[src/rtl/soc_ifc_fw_rst_scheduler.sv]
// Firmware-update-reset scheduler: round-robin arbitration of reset requests into single
// fw_update_rst handshakes with the boot FSM, with cooldown, timeout and abort handling.

package soc_ifc_fw_rst_pkg;
  typedef enum logic [2:0] {
    BOOT_IDLE   = 3'b000,
    BOOT_FUSE   = 3'b001,
    BOOT_FW_RST = 3'b010,
    BOOT_WAIT   = 3'b011,
    BOOT_DONE   = 3'b100
  } boot_fsm_state_e;
endpackage

module soc_ifc_fw_rst_scheduler
  import soc_ifc_fw_rst_pkg::*;
#(
  parameter int unsigned NUM_REQ         = 3,
  parameter logic [7:0]  MIN_WAIT_CYCLES = 8'd5,
  parameter int unsigned TIMEOUT_CYCLES  = 1024,
  parameter int unsigned COOLDOWN_CYCLES = 16,
  localparam int unsigned IDW            = $clog2(NUM_REQ)
) (
  input  logic                   clk,
  input  logic                   rst,
  input  logic                   sched_en,
  input  logic [NUM_REQ-1:0]     req,
  input  logic [NUM_REQ*8-1:0]   req_wait_cycles,
  input  boot_fsm_state_e        boot_fsm_ps,
  input  logic                   err_clr,
  output logic                   fw_update_rst,
  output logic [7:0]             fw_update_rst_wait_cycles,
  output logic                   gnt_vld,
  output logic [IDW-1:0]         gnt_id,
  output logic [NUM_REQ-1:0]     pending,
  output logic [NUM_REQ-1:0]     done,
  output logic                   err_timeout
);

  localparam logic [15:0] TMO_LAST = 16'(TIMEOUT_CYCLES - 1);
  localparam logic [15:0] CD_LAST  = 16'(COOLDOWN_CYCLES - 1);

  typedef enum logic [1:0] {
    S_IDLE      = 2'd0,
    S_ASSERT    = 2'd1,
    S_WAIT_DONE = 2'd2,
    S_COOLDOWN  = 2'd3
  } sched_state_e;

  sched_state_e       state, state_d;
  logic [IDW-1:0]     rr_ptr, rr_d;
  logic [15:0]        tmo_cnt, tmo_d;
  logic [15:0]        cd_cnt, cd_d;
  logic               fw_d, gnt_vld_d, err_set;
  logic [IDW-1:0]     gnt_id_d, win_id;
  logic [7:0]         wait_d, wait_sel;
  logic [NUM_REQ-1:0] done_d, clr_d;

  // First pending source at or after ptr, wrapping modulo NUM_REQ.
  function automatic logic [IDW-1:0] rr_pick(input logic [NUM_REQ-1:0] p,
                                             input logic [IDW-1:0]     ptr);
    logic [IDW-1:0] pick;
    logic           found;
    int unsigned    idx;
    pick  = '0;
    found = 1'b0;
    for (int unsigned k = 0; k < NUM_REQ; k++) begin
      idx = int'(ptr) + k;
      if (idx >= NUM_REQ) idx = idx - NUM_REQ;
      if (!found && p[idx]) begin
        found = 1'b1;
        pick  = IDW'(idx);
      end
    end
    return pick;
  endfunction

  assign win_id   = rr_pick(pending, rr_ptr);
  assign wait_sel = req_wait_cycles[8*win_id +: 8];

  always_comb begin
    // NOTE: every variable gets a hold/default value first so no path through the case infers a latch.
    state_d   = state;
    fw_d      = fw_update_rst;
    gnt_vld_d = gnt_vld;
    gnt_id_d  = gnt_id;
    wait_d    = fw_update_rst_wait_cycles;
    rr_d      = rr_ptr;
    tmo_d     = tmo_cnt;
    cd_d      = cd_cnt;
    done_d    = '0;
    clr_d     = '0;
    err_set   = 1'b0;

    unique case (state)
      S_IDLE: begin
        if (sched_en && (|pending) && boot_fsm_ps == BOOT_DONE) begin
          state_d   = S_ASSERT;
          fw_d      = 1'b1;
          gnt_vld_d = 1'b1;
          gnt_id_d  = win_id;
          wait_d    = (wait_sel < MIN_WAIT_CYCLES) ? MIN_WAIT_CYCLES : wait_sel;
          rr_d      = (win_id == IDW'(NUM_REQ - 1)) ? '0 : win_id + 1'b1;
          tmo_d     = '0;
        end
      end

      S_ASSERT, S_WAIT_DONE: begin
        tmo_d = tmo_cnt + 16'd1;
        // Warm/cold reset of the SoC: drop the grant but keep the request queued.
        if (boot_fsm_ps == BOOT_IDLE || boot_fsm_ps == BOOT_FUSE) begin
          state_d   = S_IDLE;
          fw_d      = 1'b0;
          gnt_vld_d = 1'b0;
          tmo_d     = '0;
        end else if (state == S_ASSERT && boot_fsm_ps == BOOT_FW_RST) begin
          state_d = S_WAIT_DONE;
          fw_d    = 1'b0;
          tmo_d   = '0;
        end else if (state == S_WAIT_DONE && boot_fsm_ps == BOOT_DONE) begin
          state_d         = S_COOLDOWN;
          gnt_vld_d       = 1'b0;
          done_d[gnt_id]  = 1'b1;
          clr_d[gnt_id]   = 1'b1;
          cd_d            = '0;
        end else if (tmo_cnt == TMO_LAST) begin
          state_d       = S_COOLDOWN;
          fw_d          = 1'b0;
          gnt_vld_d     = 1'b0;
          err_set       = 1'b1;
          clr_d[gnt_id] = 1'b1;
          cd_d          = '0;
        end
      end

      S_COOLDOWN: begin
        if (cd_cnt == CD_LAST) begin
          state_d = S_IDLE;
          cd_d    = '0;
        end else begin
          cd_d = cd_cnt + 16'd1;
        end
      end

      default: state_d = S_IDLE;
    endcase
  end

  // NOTE: sequential state uses non-blocking assignments so every register samples pre-edge values.
  always_ff @(posedge clk) begin
    if (rst) begin
      state                     <= S_IDLE;
      rr_ptr                    <= '0;
      tmo_cnt                   <= '0;
      cd_cnt                    <= '0;
      fw_update_rst             <= 1'b0;
      fw_update_rst_wait_cycles <= '0;
      gnt_vld                   <= 1'b0;
      gnt_id                    <= '0;
      pending                   <= '0;
      done                      <= '0;
      err_timeout               <= 1'b0;
    end else begin
      state                     <= state_d;
      rr_ptr                    <= rr_d;
      tmo_cnt                   <= tmo_d;
      cd_cnt                    <= cd_d;
      fw_update_rst             <= fw_d;
      fw_update_rst_wait_cycles <= wait_d;
      gnt_vld                   <= gnt_vld_d;
      gnt_id                    <= gnt_id_d;
      // A new request in the same cycle as a completion keeps the bit set.
      pending                   <= (pending & ~clr_d) | req;
      done                      <= done_d;
      if (err_set)      err_timeout <= 1'b1;
      else if (err_clr) err_timeout <= 1'b0;
    end
  end

endmodule

[config.mk]
export PLATFORM = asap7
export DESIGN_NAME = soc_ifc_fw_rst_scheduler
export DESIGN_NICKNAME = d
export VERILOG_FILES = /design/src/rtl/soc_ifc_fw_rst_scheduler.sv
export SDC_FILE = /design/constraint.sdc
export NUM_CORES = 1
export LEC_CHECK = 0
export CAP_MARGIN = 10
export CORE_MARGIN = 1
export CORE_UTILIZATION = 45
export CORNER = BC
export DETAILED_ROUTE_END_ITERATION = 10
export DONT_BUFFER_PORTS = 1
export GPL_TIMING_DRIVEN = 0
export PLACE_DENSITY = 0.71
export SLEW_MARGIN = 15
export SYNTH_ARGS = -nofsm -noshare
export SYNTH_HDL_FRONTEND = slang
export SYNTH_SLANG_ARGS = --single-unit
[constraint.sdc]
# times in ps, capacitances in fF
create_clock -name clk -period 575 [get_ports clk]
set_clock_uncertainty 15 [all_clocks]
set_input_delay 115 -clock clk [delete_from_list [all_inputs] [get_ports clk]]
set_output_delay 115 -clock clk [all_outputs]
set_load 1 [all_outputs]
[asap7_excerpts/config.mk]
# From asap7/config.mk (excerpt)
# A value set with ?= is a default, which the design's own settings replace.
export DONT_USE_CELLS          = *x1p*_ASAP7* *xp*_ASAP7*
export DONT_USE_CELLS          += SDF* ICG*
export MIN_ROUTING_LAYER       ?= M2
export MIN_CLK_ROUTING_LAYER   ?= M4
export MAX_ROUTING_LAYER       ?= M7
[asap7_excerpts/tech.lef]
# From asap7/lef/asap7_tech_1x_201209.lef (excerpt)
LAYER M1
  TYPE ROUTING ;
  DIRECTION VERTICAL ;
  PITCH 0.036 ;
  WIDTH 0.018 ;
END M1
LAYER M2
  TYPE ROUTING ;
  DIRECTION HORIZONTAL ;
  WIDTH 0.018 ;
  PITCH 0.045 0.036 ;
END M2
LAYER M3
  TYPE ROUTING ;
  DIRECTION VERTICAL ;
  PITCH 0.036 ;
  WIDTH 0.018 ;
END M3
LAYER M4
  TYPE ROUTING ;
  DIRECTION HORIZONTAL ;
  PITCH 0.048 ;
  WIDTH 0.024 ;
END M4
LAYER M5
  TYPE ROUTING ;
  DIRECTION VERTICAL ;
  PITCH 0.048 ;
  WIDTH 0.024 ;
END M5
LAYER M6
  TYPE ROUTING ;
  DIRECTION HORIZONTAL ;
  PITCH 0.064 ;
  WIDTH 0.032 ;
END M6
LAYER M7
  TYPE ROUTING ;
  DIRECTION VERTICAL ;
  PITCH 0.064 ;
  WIDTH 0.032 ;
  TYPE ROUTING ;
  DIRECTION VERTICAL ;
END M7
# From asap7/lef/asap7sc7p5t_28_R_1x_220121a.lef (excerpt)
SITE asap7sc7p5t
  CLASS CORE ;
  SIZE 0.054 BY 0.270 ;
END asap7sc7p5t
[asap7_excerpts/setRC.tcl]
# From asap7/setRC.tcl (excerpt)
# kohm/um and fF/um, for estimates until the routed wires are extracted.
set_layer_rc -layer M2 -resistance 4.62311E-02 -capacitance 1.84542E-01
set_layer_rc -layer M3 -resistance 3.63251E-02 -capacitance 1.53955E-01
set_layer_rc -layer M4 -resistance 2.03083E-02 -capacitance 1.89434E-01
set_layer_rc -layer M5 -resistance 1.93005E-02 -capacitance 1.71593E-01
set_layer_rc -layer M6 -resistance 1.18619E-02 -capacitance 1.76146E-01
set_layer_rc -layer M7 -resistance 1.25311E-02 -capacitance 1.47030E-01
set_wire_rc -signal -resistance 3.23151E-02 -capacitance 1.73323E-01
set_wire_rc -clock -resistance 5.13971E-02 -capacitance 1.44549E-01
[asap7_excerpts/cells.lib]
/* Excerpt of the cell library that the flow read, with its values unchanged. Cells: for some kinds
   of gate, the type with the most instances after synthesis of the first run. Some cells of the
   worst setup path after layout of the first run are included. Some of that path's arcs have their
   delay table, with only the index points near the path's slews and loads. Further tables are
   examples, with their first few index points only. All files have the units and conditions of the
   first. Other cells, attributes and tables are omitted. */
/* asap7/lib/NLDM/asap7sc7p5t_AO_RVT_FF_nldm_211120.lib.gz */
library (asap7sc7p5t_AO_RVT_FF_nldm_211120) {
  delay_model : table_lookup;
  capacitive_load_unit (1,ff);
  leakage_power_unit : "1pW";
  time_unit : "1ps";
  voltage_unit : "1V";
  input_threshold_pct_fall : 50;
  input_threshold_pct_rise : 50;
  nom_temperature : 0;
  nom_voltage : 0.77;
  output_threshold_pct_fall : 50;
  output_threshold_pct_rise : 50;
  slew_lower_threshold_pct_fall : 10;
  slew_lower_threshold_pct_rise : 10;
  slew_upper_threshold_pct_fall : 90;
  slew_upper_threshold_pct_rise : 90;
  operating_conditions (PVT_0P77V_0C) {
    process : 1;
    temperature : 0;
    voltage : 0.77;
  }
  cell (AO21x1_ASAP7_75t_R) {
    area : 0.08748;
    leakage_power () {
      value : 82.0151;
    }
    pin (Y) {
      direction : output;
      function : "(A1 * A2) + (B)";
      max_capacitance : 46.08;
    }
    pin (A1) {
      direction : input;
      capacitance : 0.620008;
      rise_capacitance : 0.620008;
      fall_capacitance : 0.611597;
    }
    pin (A2) {
      direction : input;
      capacitance : 0.634173;
      rise_capacitance : 0.634173;
      fall_capacitance : 0.634001;
    }
    pin (B) {
      direction : input;
      capacitance : 0.634463;
      rise_capacitance : 0.626818;
      fall_capacitance : 0.634463;
    }
  }
}
/* asap7/lib/NLDM/asap7sc7p5t_INVBUF_RVT_FF_nldm_220122.lib.gz */
library (asap7sc7p5t_INVBUF_RVT_FF_nldm_211120) {
  lu_table_template (delay_template_7x7_x1) {
    variable_1 : input_net_transition;
    variable_2 : total_output_net_capacitance;
  }
  cell (BUFx3_ASAP7_75t_R) {
    area : 0.08748;
    pin (Y) {
      direction : output;
      function : "A";
      max_capacitance : 92.16;
      timing () {
        related_pin : "A";
        timing_sense : positive_unate;
        timing_type : combinational;
        cell_fall (delay_template_7x7_x1) {
          index_1 ("10, 20");
          index_2 ("5.76, 11.52, 23.04");
          values ( \
            "18.1104, 22.91, 31.9999", \
            "21.196, 26.0084, 35.091" \
          );
        }
      }
    }
    pin (A) {
      direction : input;
      capacitance : 0.693513;
      rise_capacitance : 0.693366;
      fall_capacitance : 0.693513;
    }
  }
  cell (INVx1_ASAP7_75t_R) {
    area : 0.04374;
    leakage_power () {
      value : 32.6162;
    }
    pin (Y) {
      direction : output;
      function : "!A";
      max_capacitance : 46.08;
    }
    pin (A) {
      direction : input;
      capacitance : 0.683716;
      rise_capacitance : 0.683678;
      fall_capacitance : 0.683716;
    }
  }
}
/* asap7/lib/NLDM/asap7sc7p5t_SIMPLE_RVT_FF_nldm_211120.lib.gz */
library (asap7sc7p5t_SIMPLE_RVT_FF_nldm_250407) {
  lu_table_template (delay_template_7x7) {
    variable_1 : input_net_transition;
    variable_2 : total_output_net_capacitance;
  }
  cell (AND2x2_ASAP7_75t_R) {
    area : 0.08748;
    cell_leakage_power : 91.3895;
    leakage_power () {
      value : 91.3895;
    }
    pin (Y) {
      direction : output;
      function : "(A * B)";
      max_capacitance : 92.16;
    }
    pin (A) {
      direction : input;
      capacitance : 0.565527;
      rise_capacitance : 0.565527;
      fall_capacitance : 0.554236;
    }
    pin (B) {
      direction : input;
      capacitance : 0.577011;
      rise_capacitance : 0.576139;
      fall_capacitance : 0.577011;
    }
  }
  cell (AND2x4_ASAP7_75t_R) {
    area : 0.1458;
    pin (Y) {
      direction : output;
      function : "(A * B)";
      max_capacitance : 184.32;
      timing () {
        related_pin : "B";
        timing_sense : positive_unate;
        timing_type : combinational;
        cell_rise (delay_template_7x7) {
          index_1 ("5, 10");
          index_2 ("2.88, 5.76, 11.52");
          values ( \
            "14.0492, 16.5452, 20.8609", \
            "15.5063, 17.9984, 22.314" \
          );
        }
      }
    }
    pin (A) {
      direction : input;
      capacitance : 1.12829;
      rise_capacitance : 1.12829;
      fall_capacitance : 1.10568;
    }
    pin (B) {
      direction : input;
      capacitance : 1.0873;
      rise_capacitance : 1.08537;
      fall_capacitance : 1.0873;
    }
  }
  cell (OR4x1_ASAP7_75t_R) {
    area : 0.10206;
    pin (Y) {
      direction : output;
      function : "(A) + (B) + (C) + (D)";
      max_capacitance : 46.08;
      timing () {
        related_pin : "A";
        timing_sense : positive_unate;
        timing_type : combinational;
        cell_fall (delay_template_7x7) {
          index_1 ("10, 20, 40");
          index_2 ("0.72, 1.44");
          values ( \
            "22.7491, 25.6279", \
            "25.4538, 28.3186", \
            "30.3312, 33.297" \
          );
        }
      }
    }
    pin (A) {
      direction : input;
      capacitance : 0.65693;
      rise_capacitance : 0.65693;
      fall_capacitance : 0.65538;
    }
    pin (B) {
      direction : input;
      capacitance : 0.613645;
      rise_capacitance : 0.602144;
      fall_capacitance : 0.613645;
    }
    pin (C) {
      direction : input;
      capacitance : 0.612334;
      rise_capacitance : 0.599666;
      fall_capacitance : 0.612334;
    }
    pin (D) {
      direction : input;
      capacitance : 0.630443;
      rise_capacitance : 0.61667;
      fall_capacitance : 0.630443;
    }
  }
  cell (OR5x1_ASAP7_75t_R) {
    area : 0.11664;
    pin (Y) {
      direction : output;
      function : "(A) + (B) + (C) + (D) + (E)";
      max_capacitance : 46.08;
      timing () {
        related_pin : "D";
        timing_sense : positive_unate;
        timing_type : combinational;
        cell_fall (delay_template_7x7) {
          index_1 ("10, 20");
          index_2 ("2.88, 5.76");
          values ( \
            "40.2692, 48.7728", \
            "41.9195, 50.4247" \
          );
        }
      }
      timing () {
        related_pin : "E";
        timing_sense : positive_unate;
        timing_type : combinational;
        cell_fall (delay_template_7x7) {
          index_1 ("10, 20, 40, 80");
          index_2 ("1.44, 2.88");
          values ( \
            "35.5111, 40.6736", \
            "36.968, 42.1233", \
            "39.3605, 44.5211", \
            "42.4702, 47.7857" \
          );
        }
      }
    }
    pin (A) {
      direction : input;
      capacitance : 0.56734;
      rise_capacitance : 0.56734;
      fall_capacitance : 0.565436;
    }
    pin (B) {
      direction : input;
      capacitance : 0.522478;
      rise_capacitance : 0.511084;
      fall_capacitance : 0.522478;
    }
    pin (C) {
      direction : input;
      capacitance : 0.520474;
      rise_capacitance : 0.508527;
      fall_capacitance : 0.520474;
    }
    pin (D) {
      direction : input;
      capacitance : 0.52088;
      rise_capacitance : 0.508005;
      fall_capacitance : 0.52088;
    }
    pin (E) {
      direction : input;
      capacitance : 0.561649;
      rise_capacitance : 0.547954;
      fall_capacitance : 0.561649;
    }
  }
  cell (XOR2x2_ASAP7_75t_R) {
    area : 0.16038;
    pin (Y) {
      direction : output;
      function : "(A * !B) + (!A * B)";
      max_capacitance : 92.16;
      timing () {
        related_pin : "B";
        timing_sense : non_unate;
        timing_type : combinational;
        cell_rise (delay_template_7x7) {
          index_1 ("5, 10, 20, 40");
          index_2 ("1.44, 2.88");
          values ( \
            "23.7563, 26.3745", \
            "25.3921, 28.0178", \
            "28.3523, 30.9757", \
            "32.7811, 35.3928" \
          );
        }
      }
    }
    pin (A) {
      direction : input;
      capacitance : 0.995826;
      rise_capacitance : 0.918719;
      fall_capacitance : 0.995826;
    }
    pin (B) {
      direction : input;
      capacitance : 1.08174;
      rise_capacitance : 1.08174;
      fall_capacitance : 1.0752;
    }
  }
}
/* asap7/lib/NLDM/asap7sc7p5t_SEQ_RVT_FF_nldm_220123.lib */
library (asap7sc7p5t_SEQ_RVT_FF_nldm_220123) {
  lu_table_template (delay_template_7x7) {
    variable_1 : input_net_transition;
    variable_2 : total_output_net_capacitance;
  }
  power_lut_template (passive_power_template_7x1) {
    variable_1 : input_transition_time;
  }
  cell (DFFHQNx1_ASAP7_75t_R) {
    area : 0.2916;
    leakage_power () {
      value : 150.698;
    }
    pin (QN) {
      direction : output;
      function : "IQN";
      max_capacitance : 46.08;
      timing () {
        related_pin : "CLK";
        timing_sense : non_unate;
        timing_type : rising_edge;
        cell_fall (delay_template_7x7) {
          index_1 ("10, 20, 40");
          index_2 ("1.44, 2.88, 5.76");
          values ( \
            "37.3171, 43.095, 51.954", \
            "40.0331, 45.8049, 54.6668", \
            "43.9543, 49.7248, 58.5865" \
          );
        }
      }
    }
    pin (CLK) {
      direction : input;
      capacitance : 0.52201;
      rise_capacitance : 0.517449;
      fall_capacitance : 0.52201;
      internal_power () {
        when : "(!D * !QN)";
        fall_power (passive_power_template_7x1) {
          index_1 ("5, 10, 20");
          values ( \
            "0.729938, 0.724046, 0.718802" \
          );
        }
      }
    }
    pin (D) {
      direction : input;
      capacitance : 0.62135;
      rise_capacitance : 0.62135;
      fall_capacitance : 0.619256;
    }
    ff (IQN,IQNN) {
      clocked_on : "CLK";
      next_state : "!D";
    }
  }
}
== The excerpt's cells in the synthesized netlist of the first run ==
{| class="wikitable"
|+ Cells by type
! library cell !! count !! total area (um^2)
|-
| DFFHQNx1 || 54 || 15.746
|-
| AND2x2 || 35 || 3.062
|-
| INVx1 || 33 || 1.443
|-
| AO21x1 || 22 || 1.925
|-
| XOR2x2 || 11 || 1.764
|-
| OR4x1 || 10 || 1.021
|-
| OR5x1 || 9 || 1.050
|-
| BUFx3 || 5 || 0.437
|-
| AND2x4 || 1 || 0.146
|-
| types not in the excerpt (24) || 178 || 19.158
|-
| total || 358 || 45.752
|}

== Slew, load and delay along the final worst setup path of the first run ==
Loads are pin plus wire capacitance. Wire resistance can move a delay away from a plain table lookup.

* Path type: flip-flop to flip-flop
* Launch clock arrival: 43.1 ps

{| class="wikitable"
|+ Arcs
! library cell !! arc !! edge in and out !! wire delay to the input (ps) !! slew at the input (ps) !! fanout !! load capacitance (fF) !! arc delay (ps) !! arrival at the output (ps)
|-
| DFFHQNx1 || CLK -> QN || rise -> fall || 0.0 || 35.3 || 5 || 4.78 || 54.5 || 97.6
|-
| OR4x1 || A -> Y || fall -> fall || 0.3 || 35.5 || 1 || 0.93 || 30.1 || 128.0
|-
| BUFx3 || A -> Y || fall -> fall || 0.1 || 11.4 || 8 || 7.16 || 19.3 || 147.5
|-
| OR5x1 || D -> Y || fall -> fall || 0.7 || 16.0 || 6 || 5.03 || 47.3 || 195.4
|-
| OR5x1 || E -> Y || fall -> fall || 0.5 || 35.1 || 3 || 2.15 || 41.3 || 237.1
|-
| OR5x1 || E -> Y || fall -> fall || 0.1 || 19.7 || 2 || 1.82 || 38.2 || 275.5
|-
| XOR2x2 || B -> Y || fall -> rise || 0.1 || 17.7 || 1 || 1.18 || 27.2 || 302.8
|-
| AND2x4 || B -> Y || rise -> rise || 0.1 || 8.2 || 1 || 0.67 || 13.1 || 316.0
|}

* Arrival time: 316.0 ps
* Data required time: 599.0 ps
* Path slack: 283.0 ps

==> results of run 1 <==
-- stage by stage --
stage               power, mW  setup slack, ps  instances  utilization, %  hold WS [ps]
finish                 0.3426            283.0        440           48.78         30.36
global placement       0.2559            252.5        432           47.75         28.89
global route           0.3508            276.8        440           48.78         32.50
CTS                    0.3428            283.4        440           48.78         31.14
floorplan              0.2471            261.5        358               -         25.74
detailed placement     0.2563            251.8        432           47.75         28.99
-- area by class of cell --
| cell class | count | share of cell area (%) |
|---|---|---|
| plain buffers | 25 | 3.962 |
| clock buffers | 7 | 1.877 |
| clock inverters | 1 | 0.2383 |
| inverters | 33 | 2.949 |
| multi-input cells | 246 | 54.39 |
| flip-flops and latches | 54 | 32.17 |
| well taps | 74 | 4.409 |
-- cells in the mapped netlist --
library cell	count
AO32x1	4
BUFx3	5
AND2x2	35
AOI211x1	2
AO21x1	22
AO221x1	2
AO33x2	1
NAND2x1	11
AOI22x1	1
XNOR2x2	1
NOR2x1	11
AND3x1	21
DFFHQNx1	54
INVx1	33
AOI21x1	7
OR5x1	9
OR4x1	10
OAI21x1	17
NAND3x1	3
OA22x2	1
AND2x4	1
AND4x1	8
BUFx4f	1
OA21x2	18
OR3x1	16
OR2x2	5
BUFx2	19
OA33x2	3
OA31x2	3
AOI221x1	2
XOR2x2	11
AO211x2	4
OA211x2	17
-- how the worst min path moves through the flow --
stage / from / end / slack, ps / cells after the start
2_1_floorplan: fw_update_rst_wait_cycles[2] / fw_update_rst_wait_cycles[2] / 26 / 1
3_3_place_gp: fw_update_rst_wait_cycles[2] / fw_update_rst_wait_cycles[2] / 29 / 1
3_5_place_dp: fw_update_rst_wait_cycles[2] / fw_update_rst_wait_cycles[2] / 29 / 1
4_1_cts: fw_update_rst_wait_cycles[2] / fw_update_rst_wait_cycles[2] / 31 / 1
5_1_grt: fw_update_rst_wait_cycles[2] / fw_update_rst_wait_cycles[2] / 33 / 1
6_report: fw_update_rst_wait_cycles[2] / fw_update_rst_wait_cycles[2] / 30 / 1
-- critical path, stage by stage (launching register included) --
cell      delay (ps)
DFFHQNx1          54
OR4x1             30
BUFx3             19
OR5x1             47
OR5x1             41
OR5x1             38
XOR2x2            27
AND2x4            13
-- power by group through the flow --
stage	Combinational [mW]	Sequential [mW]	Clock, mW
after floorplan	0.0880	0.159	0
after global placement	0.0962	0.160	0
after detailed placement	0.0967	0.160	0
after CTS	0.0970	0.154	0.0916
after global routing	0.101	0.155	0.0948
final	0.0972	0.154	0.0912
-- state kept, by name, summed over array words and instances, names as in the netlist --
signal	flops
done	3
gnt_id	1
fw_update_rst_wait_cycles	8
gnt_vld	1
tmo_cnt	16
fw_update_rst	1
rr_ptr	2
pending	3
state	2
cd_cnt	16
err_timeout	1
-- metal layers --
layer  vias up  routed length, um  share of wire, %  track usage (%)
M2        1744                348                40            17.08
M4          48                 77               8.9            2.324
M6           0                  0                 0                0
M7           -                  0                 0                0
M5           0                 50               5.7            3.214
M1        1293                  -                 -                -
M3         201                393                45            13.37
-- cells by family (layout without fill, tap and decap cells) --
logic type / after synthesis / after routing / synth area share [%]
flops: 54 / 54 / 34.42
buf+inv: 58 / 66 / 7.393
simple gates: 130 / 130 / 26.61
xor+xnor: 12 / 12 / 4.207
compound gates: 104 / 104 / 27.37
==> results by group, run 1 <==
Pwr
  • Sequential share of power: 45.0%
  • Combinational share of power: 28.4%
  • VDD IR max: 2.607 mV
  • Psw: 0.1060 mW
  • Leak: 30.78 nW
  • Clock power frac: 26.6%
  • Switching Share: 30.94%
  • Int Power: 0.2366 mW
  • PwrDens: 7000 mW/mm^2

Floorplanning
  • Initial core utilization: 45.60%
  • CORE AREA: 100.3 um^2
  • Die H: 12.08 um
  • Chip Width: 12.08 um
  • Std-Cell Rows: 37
  • # IOs: 53
  • Die footprint: 146.0 um^2

Route
  • Starting DRT DRC Count: 68
  • Antenna viol nets, final: 0
  • Vias per inst: 7.468
  • DR WL/cell: 1.977 um
  • Total number of vias: 3286
  • First-pass iteration count of the detailed router: 3
  • Residual DRC: 0
  • WL final: 870 um

Worst setup path
  • Worst R2R Setup Slack: 283 ps
  • Setup CP Type: reg -> reg
  • Worst reg2reg path endpoint: cd_cnt[15]
  • Critical path arrival: 316 ps
  • Worst path required time: 599 ps
  • CP Launch Type: flip-flop
  • CP max FO: 8
  • Worst Setup End Kind: flip-flop
  • Worst setup endpoint: cd_cnt[15]
  • R2R cell count: 7
  • Reg-to-Reg Start: cd_cnt[0]
  • Critical Path Source: cd_cnt[0]

Logic synthesis
  • Synth top area cells: DFFHQNx1 34%, AND2x2 6.7%, OA211x2 4.3%
  • Yosys cell types: 33
  • Sequential share of the synthesized area: 34.42%
  • Post-Syn Area: 45.75 um^2
  • Mapped Cells: 358
  • Avg Synthesized Cell Area: 0.1278 um^2
  • #FFs+latches synth: 54
  • Area share of the largest cell type after synthesis: 34.42%
  • Ys Warns: 1
  • Net Count, Synth: 392
  • Largest area contributor in the netlist: DFFHQNx1

Timing
  • FMAX: 3424 MHz
  • Fin crit share: 50.79%
  • Fin crit period: 292.0 ps
  • Worst slew margin: 83.04%
  • Setup TNS: 0 ps
  • Tightest Pin Transition: 54.28 ps
  • RSZ-0062 raised after global routing: false
  • Final setup viols: 0
  • Max Slew Vio Count: 0
  • Final Hold Fails: 0

Layout
  • Multi-input gate area in the final layout: 26.62 um^2
  • Most common cell after layout, fill and taps aside: DFFHQNx1
  • Sequential cell area: 15.75 um^2
  • Fillers: 524
  • Most frequent cells in the layout: 54 x DFFHQNx1, 35 x AND2x2, 33 x INVx1
  • Ant. Diodes: 0
  • Area growth syn-to-layout: 6.979%
  • Ratio of cells with drive above 1 in the final layout: 36.34%
  • Final Net Count: 399
  • Cell area after layout: 48.95 um^2

CTS
  • # resized after CTS: 0
  • Hold Buf Count CTS: 0
  • Setup Buffers After CTS: 0
  • # H-tree levels: 2
  • Worst-Skew Late Latency: 46 ps
  • Cts bufs inserted: 5
  • CTS tree: built
  • CTS clk-pin slew, worst paths: 35 ps
  • Clk Tree Root Cell: BUFx2
  • Clock tree buffer depth: 2
  • # clock sinks: 54

Global route
  • Largest net degree at the start of global routing: 18
  • First-pass GRT wire length: 1.422 mm
  • Total GRT Usage: 7.303%
  • Total grt overflow: 0
  • Vias in the first global route: 3057

Place
  • Placed Area: 47.91 um^2
  • Post-DP HPWL: 664.8 um
  • Gpl congestion: 0.5397
  • Port-buffer cells: 0

Run
  • Max-cap violations: 0

Min path
  • Worst min path class: reg -> reg

Outcome
  • Status: finished clean
No activity file was read; power rests on OpenSTA's default activity.
==> run 2, diff against run 1 <==
Settings changed: PLACE_DENSITY 0.71 to 0.73.
Clock period 575 ps to 240 ps, I/O delays scaled along.
==> run 2 against run 1 <==
  * Clock-buffer cell count unchanged
  * Hold slack worse by 28 ps
  * Sequential power is 140% higher
  * Setup slack lost 290 ps
  * Largest power group unchanged
  * Core utilization rose by 4.1 points
  * Fmax is 20% higher
  * Clock power grew 96%
  * Flip-flop and latch count unchanged
  * Critical endpoint is now tmo_cnt[15]
  * First-iteration DRC count up 49%
  * Non-clock buffer count grew 43
  * Wire length increased by 5.5%
  * The flow now finishes with violations (negative setup slack)
==> results by group, run 2 (synthesis gave the netlist of run 1 again) <==
Min path
  • Hold Startpoint: boot_fsm_ps[2] (was fw_update_rst_wait_cycles[2])
  • Worst min path class: in -> reg (was reg -> reg)

CTS
  • Worst-Skew Late Latency: 45 ps (was 46 ps)
  • Clock tree buffer depth: 2 (unchanged)
  • CTS clk-pin slew, worst paths: 37 ps (was 35 ps)
  • # H-tree levels: 2 (unchanged)
  • Clk Tree Root Cell: BUFx2 (unchanged)
  • Cts bufs inserted: 5 (unchanged)
  • # clock sinks: 54 (unchanged)
  • CTS tree: built (unchanged)

Route
  • M3 wire len: 434 um (was 393 um)
  • Total number of vias: 3385 (was 3286)
  • Top sig layer: M5 (unchanged)
  • DR WL/cell: 1.901 um (was 1.977 um)
  • Antenna viol nets, final: 0 (unchanged)
  • First-pass iteration count of the detailed router: 3 (unchanged)
  • M4 wire length: 72 um (was 77 um)
  • Starting DRT DRC Count: 101 (was 68)
  • Vias per inst: 7.008 (was 7.468)
  • Residual DRC: 0 (unchanged)
  • M2 wire length: 366 um (was 348 um)
  • WL final: 918 um (was 870 um)

Timing
  • Post-layout worst setup margin: -4.368 ps (was 283.0 ps)
  • Max Slew Vio Count: 0 (unchanged)
  • Fin crit period: 244.4 ps (was 292.0 ps)
  • FMAX: 4092 MHz (was 3424 MHz)
  • RSZ-0062 raised after global routing: true (was false)
  • Worst hold margin: 2.506 ps (was 30.36 ps)
  • Tightest Pin Transition: 47.32 ps (was 54.28 ps)
  • Fin crit share: 101.8% (was 50.79%)
  • Final Hold Fails: 0 (unchanged)
  • Final setup viols: 4 (was 0)
  • Worst slew margin: 85.21% (was 83.04%)

Layout
  • Top flop regs: cd_cnt: 16 flops, tmo_cnt: 16 flops, fw_update_rst_wait_cycles: 8 flops (unchanged)
  • Fillers: 492 (was 524)
  • Final cell count without fillers: 483 (was 440)
  • Area growth syn-to-layout: 15.97% (was 6.979%)
  • Ant. Diodes: 0 (unchanged)
  • Most common cell after layout, fill and taps aside: DFFHQNx1 (unchanged)
  • Final Net Count: 442 (was 399)
  • Ratio of cells with drive above 1 in the final layout: 45.48% (was 36.34%)
  • Most frequent cells in the layout: 51 x DFFHQNx1, 44 x BUFx3, 34 x AND2x2 (was 54 x DFFHQNx1, 35 x AND2x2, 33 x INVx1)
  • Cell area after layout: 53.06 um^2 (was 48.95 um^2)

Worst setup path
  • Reg-to-Reg Start: pending[0] (was cd_cnt[0])
  • CP max FO: 8 (unchanged)
  • Setup CP Type: reg -> reg (unchanged)
  • CP Launch Type: flip-flop (unchanged)
  • Worst Setup End Kind: flip-flop (unchanged)
  • Worst path required time: 261 ps (was 599 ps)
  • Critical Path Source: pending[0] (was cd_cnt[0])
  • Critical path arrival: 265 ps (was 316 ps)

Global route
  • Largest net degree at the start of global routing: 17 (was 18)
  • Total GRT Usage: 7.479% (was 7.303%)
  • First-pass GRT wire length: 1.471 mm (was 1.422 mm)
  • Vias in the first global route: 3151 (was 3057)
  • Total grt overflow: 0 (unchanged)

Place
  • Placed Area: 48.03 um^2 (was 47.91 um^2)
  • Placed insts: 432 (unchanged)
  • Gpl congestion: 0.5749 (was 0.5397)
  • Port-buffer cells: 0 (unchanged)
  • Post-DP HPWL: 669.9 um (was 664.8 um)

Floorplanning
  • Die footprint: 146.0 um^2 (unchanged)
  • CORE AREA: 100.3 um^2 (unchanged)
  • Initial core utilization: 45.60% (unchanged)
  • Chip Width: 12.08 um (unchanged)
  • # IOs: 53 (unchanged)
  • Die H: 12.08 um (unchanged)
  • Std-Cell Rows: 37 (unchanged)

Run
  • Max-cap violations: 0 (unchanged)

Pwr
  • Pwr Total: 0.8283 mW (was 0.3426 mW)
  • Leak: 36.89 nW (was 30.78 nW)
  • PwrDens: 15610 mW/mm^2 (was 7000 mW/mm^2)
  • VDD IR max: 4.755 mV (was 2.607 mV)

Outcome
  • Failing checks: negative setup slack
  • Status: finished, violations left (was finished clean)
run 2: changes by cell type in the layout (fill, tap and decap cells not counted), sizes merged:
cell	change
BUF	+43
run 2: power by group:
| group | internal (mW) | total [mW] | switching [mW] |
|---|---|---|---|
| Clock | 0.0665 | 0.179 | 0.112 |
| Combinational | 0.144 | 0.282 | 0.138 |
| Sequential | 0.359 | 0.368 | 0.00897 |
run 2: area by class of cell:
| class | instances | area (um^2) | share of cell area, % |
|---|---|---|---|
| Sequential cell | 54 | 15.79 | 29.76 |
| Clock buffer | 7 | 0.6707 | 1.264 |
| Multi-Input combinational cell | 246 | 26.83 | 50.56 |
| Tap cell | 74 | 2.158 | 4.067 |
| Buffer | 20 | 1.852 | 3.490 |
| Inverter | 33 | 1.502 | 2.830 |
| Clock inverter | 1 | 0.1021 | 0.1924 |
| Timing Repair Buffer | 48 | 4.155 | 7.832 |
run 2: worst paths after layout:
path,to,slack [ps],cells after the start
max,tmo_cnt[15],-4,8
min,done[1],3,2
max reg2reg,tmo_cnt[15],-4,8
min reg2reg,fw_update_rst_wait_cycles[2],30,1
run 2: what timing repair did:
| action | 4_1_cts | 5_1_grt |
|---|---|---|
| hold buffers | 4 | 3 |
| pin swaps | 12 | 22 |
| gates resized for setup | 16 | 8 |
| setup buffers | 27 | 14 |
| hold endpoints to repair | 3 | 3 |
| setup endpoints to repair | 28 | 27 |
run 2: per-stage QoR:
step | setup TNS [ps] | setup WS [ps] | util [%]
finish | -9.764 | -4.368 | 52.88
global route | -57.49 | -10.18 | 52.88
CTS | -61.51 | -16.77 | 51.51
detailed placement | -409.1 | -49.18 | 47.86
global placement | -373.3 | -46.21 | 47.86
floorplan | -141.4 | -37.50 | -
run 2: worst max-delay path, cell delays in order (launching register included):
cell and delay, ps:
DFFHQNx1 43, BUFx6f 16, AND3x1 12, OR5x1 34
AO21x1 19, BUFx3 18, OR5x1 37, XOR2x2 26
AND2x2 14
run 2: metal layers:
layer	global-route usage (%)	up-vias
M4	1.594	43
M2	17.61	1783
M3	14.57	181
M7	0	-
M1	-	1378
M6	0	0
M5	2.795	0
==> run 3, diff against run 2 <==
Settings changed: CAP_MARGIN 10 to not set, SETUP_SLACK_MARGIN set to 20.0.
==> run 3 against run 2 <==
  * The flow still finishes with violations (negative setup slack)
  * Non-clock buffer count increased by 9
  * Flip-flop and latch count unchanged
  * Hold slack got worse by 0.85 ps
  * Sequential power about the same
  * Via count increased by 5.1%
  * Die area unchanged
  * Fmax decreased by 3.2%
  * Register-to-register slack got worse by 8 ps
  * Critical path depth decreased by 1
  * Critical path type unchanged
  * Largest cell class unchanged
==> results by group, run 3 (synthesis gave the netlist of run 1 again) <==
Run
  • Max-cap violations: 0 (unchanged)

Worst setup path
  • Critical path arrival: 275 ps (was 265 ps)
  • Reg-to-Reg Start: cd_cnt[2] (was pending[0])
  • Levels on crit path: 7 (was 8)
  • R2R cell count: 7 (was 8)
  • Worst path required time: 262 ps (was 261 ps)
  • CP max FO: 3 (was 8)
  • Critical Path Source: cd_cnt[2] (was pending[0])
  • Worst setup endpoint: cd_cnt[15] (was tmo_cnt[15])
  • Worst Setup End Kind: flip-flop (unchanged)
  • WP buf/inv: 1 (was 2)
  • CP Launch Type: flip-flop (unchanged)
  • Setup CP Type: reg -> reg (unchanged)
  • Worst reg2reg path endpoint: cd_cnt[15] (was tmo_cnt[15])
  • Worst R2R Setup Slack: -12 ps (was -4 ps)
  • Worst-path cell chain: OR4x1 -> BUFx3 -> OR5x1 -> OR5x1 -> OR5x1 -> XOR2x2 -> AND2x4 (was BUFx6f -> AND3x1 -> OR5x1 -> AO21x1 -> BUFx3 -> OR5x1 -> XOR2x2 -> AND2x2)
  • Worst path slowest cell: DFFHQNx1 (unchanged)
  • Slowest Stage Delay on Critical Path: 44 ps (was 43 ps)
  • Critical Path Most Common Cell: OR5x1 (unchanged)
  • CP top delay family: simple AND/OR/NAND/NOR gates (unchanged)

Timing
  • Max Slew Vio Count: 0 (unchanged)
  • Post-layout worst setup margin: -12.46 ps (was -4.368 ps)
  • FMAX: 3961 MHz (was 4092 MHz)
  • Tightest Pin Transition: 45.96 ps (was 47.32 ps)
  • Final setup viols: 11 (was 4)
  • Fin crit share: 105.2% (was 101.8%)
  • Fin crit period: 252.5 ps (was 244.4 ps)
  • Worst slew margin: 85.64% (was 85.21%)
  • Final Hold Fails: 0 (unchanged)
  • RSZ-0062 raised after global routing: true (unchanged)

CTS
  • # clock sinks: 54 (unchanged)
  • CTS clk-pin slew, worst paths: 38 ps (was 37 ps)
  • Clock tree buffer depth: 2 (unchanged)
  • # H-tree levels: 2 (unchanged)
  • Cts bufs inserted: 5 (unchanged)
  • Clk Tree Root Cell: BUFx2 (unchanged)
  • Worst-Skew Late Latency: 45 ps (about the same)
  • CTS tree: built (unchanged)

Route
  • WL final: 971 um (was 918 um)
  • Residual DRC: 0 (unchanged)
  • Antenna viol nets, final: 0 (unchanged)
  • DR WL/cell: 1.974 um (was 1.901 um)
  • Total number of vias: 3558 (was 3385)
  • Starting DRT DRC Count: 68 (was 101)
  • Vias per inst: 7.232 (was 7.008)
  • First-pass iteration count of the detailed router: 3 (unchanged)

Floorplanning
  • Std-Cell Rows: 37 (unchanged)
  • # IOs: 53 (unchanged)
  • Initial core utilization: 45.60% (unchanged)
  • Die H: 12.08 um (unchanged)
  • Chip Width: 12.08 um (unchanged)
  • Die footprint: 146.0 um^2 (unchanged)
  • CORE AREA: 100.3 um^2 (unchanged)

Pwr
  • VDD IR max: 4.098 mV (was 4.755 mV)
  • PwrDens: 16190 mW/mm^2 (was 15610 mW/mm^2)
  • Leak: 40.01 nW (was 36.89 nW)
  • Pwr Total: 0.8972 mW (was 0.8283 mW)

Global route
  • Total grt overflow: 0 (unchanged)
  • Largest net degree at the start of global routing: 17 (unchanged)
  • First-pass GRT wire length: 1.531 mm (was 1.471 mm)
  • Total GRT Usage: 7.826% (was 7.479%)
  • Vias in the first global route: 3267 (was 3151)

Layout
  • Top flop regs: cd_cnt: 16 flops, tmo_cnt: 16 flops, fw_update_rst_wait_cycles: 8 flops (unchanged)
  • Ratio of cells with drive above 1 in the final layout: 46.65% (was 45.48%)
  • Final Net Count: 451 (was 442)
  • Cell area after layout: 55.40 um^2 (was 53.06 um^2)
  • Area growth syn-to-layout: 21.10% (was 15.97%)
  • Most common cell after layout, fill and taps aside: DFFHQNx1 (unchanged)
  • Most frequent cells in the layout: 53 x DFFHQNx1, 43 x BUFx3, 30 x INVx1 (was 51 x DFFHQNx1, 44 x BUFx3, 34 x AND2x2)
  • Ant. Diodes: 0 (unchanged)

Min path
  • Worst min path class: in -> reg (unchanged)

Place
  • Post-DP HPWL: 660.4 um (was 669.9 um)
  • Gpl congestion: 0.5450 (was 0.5749)
  • Placed Area: 48.41 um^2 (was 48.03 um^2)
  • Port-buffer cells: 0 (unchanged)

Outcome
  • Status: finished, violations left (unchanged)
  • Failing checks: negative setup slack (unchanged)
## run 3: where the power goes
part           internal (mW)  switching (mW)
clock                 0.0924           0.116
sequential             0.359         0.00811
combinational          0.171           0.150
total                  0.623           0.275
## run 3: how the worst min path moves through the flow
stage | start | end | slack, ps | cells past startpoint
floorplan | fw_update_rst_wait_cycles[2] | fw_update_rst_wait_cycles[2] | 26 | 1
finish | boot_fsm_ps[2] | done[0] | 2 | 2
CTS | boot_fsm_ps[2] | done[0] | 2 | 2
global placement | fw_update_rst_wait_cycles[2] | fw_update_rst_wait_cycles[2] | 29 | 1
global route | boot_fsm_ps[2] | done[1] | 2 | 2
detailed placement | fw_update_rst_wait_cycles[2] | fw_update_rst_wait_cycles[2] | 29 | 1
## run 3: per-stage QoR
step	utilization (%)	std cells	TNS (ps)	hold WS, ps	worst slack, ps
2_1_floorplan	-	358	-141.1	25.74	-37.50
3_3_place_gp	48.24	432	-265.0	28.95	-46.11
3_5_place_dp	48.24	432	-269.0	28.97	-45.77
4_1_cts	52.75	476	-76.60	1.724	-13.75
5_1_grt	55.22	492	-164.1	1.668	-17.99
6_report	55.22	492	-86.41	1.651	-12.46
## run 3: metal layers
metal | GRT usage (%) | share of wire (%) | routed length, um | vias up
M3 | 15.50 | 49 | 477 | 210
M6 | 0 | 0 | 0 | 0
M2 | 17.89 | 38 | 369 | 1903
M7 | 0 | 0 | 0 | -
M4 | 2.108 | 8.7 | 84 | 48
M1 | - | - | - | 1395
M5 | 2.739 | 4.1 | 40 | 2
## run 3: final cells by class
type,instances,area [um^2]
well taps,74,2.158
flip-flops and latches,54,15.76
inverters,33,1.516
clock inverters,1,0.07290
fillers,505,44.94
repair buffers,52,4.957
plain buffers,25,2.756
clock buffers,7,0.8748
multi-input cells,246,27.31
## run 3: repair_timing
action / in CTS / in global routing
endpoints found under the setup margin: 43 / 43
gates cloned: 1 / 2
endpoints found under the hold margin: 3 / 0
pin swaps: 23 / 21
hold buffers: 6 / 0
resized for setup: 15 / 22
setup buffers: 29 / 14
## run 3: worst reg2reg max path, stage delays in order (launching register included)
cell	delay, ps
DFFHQNx1	44
OR4x1	28
BUFx3	14
OR5x1	34
OR5x1	32
OR5x1	38
XOR2x2	26
AND2x4	13
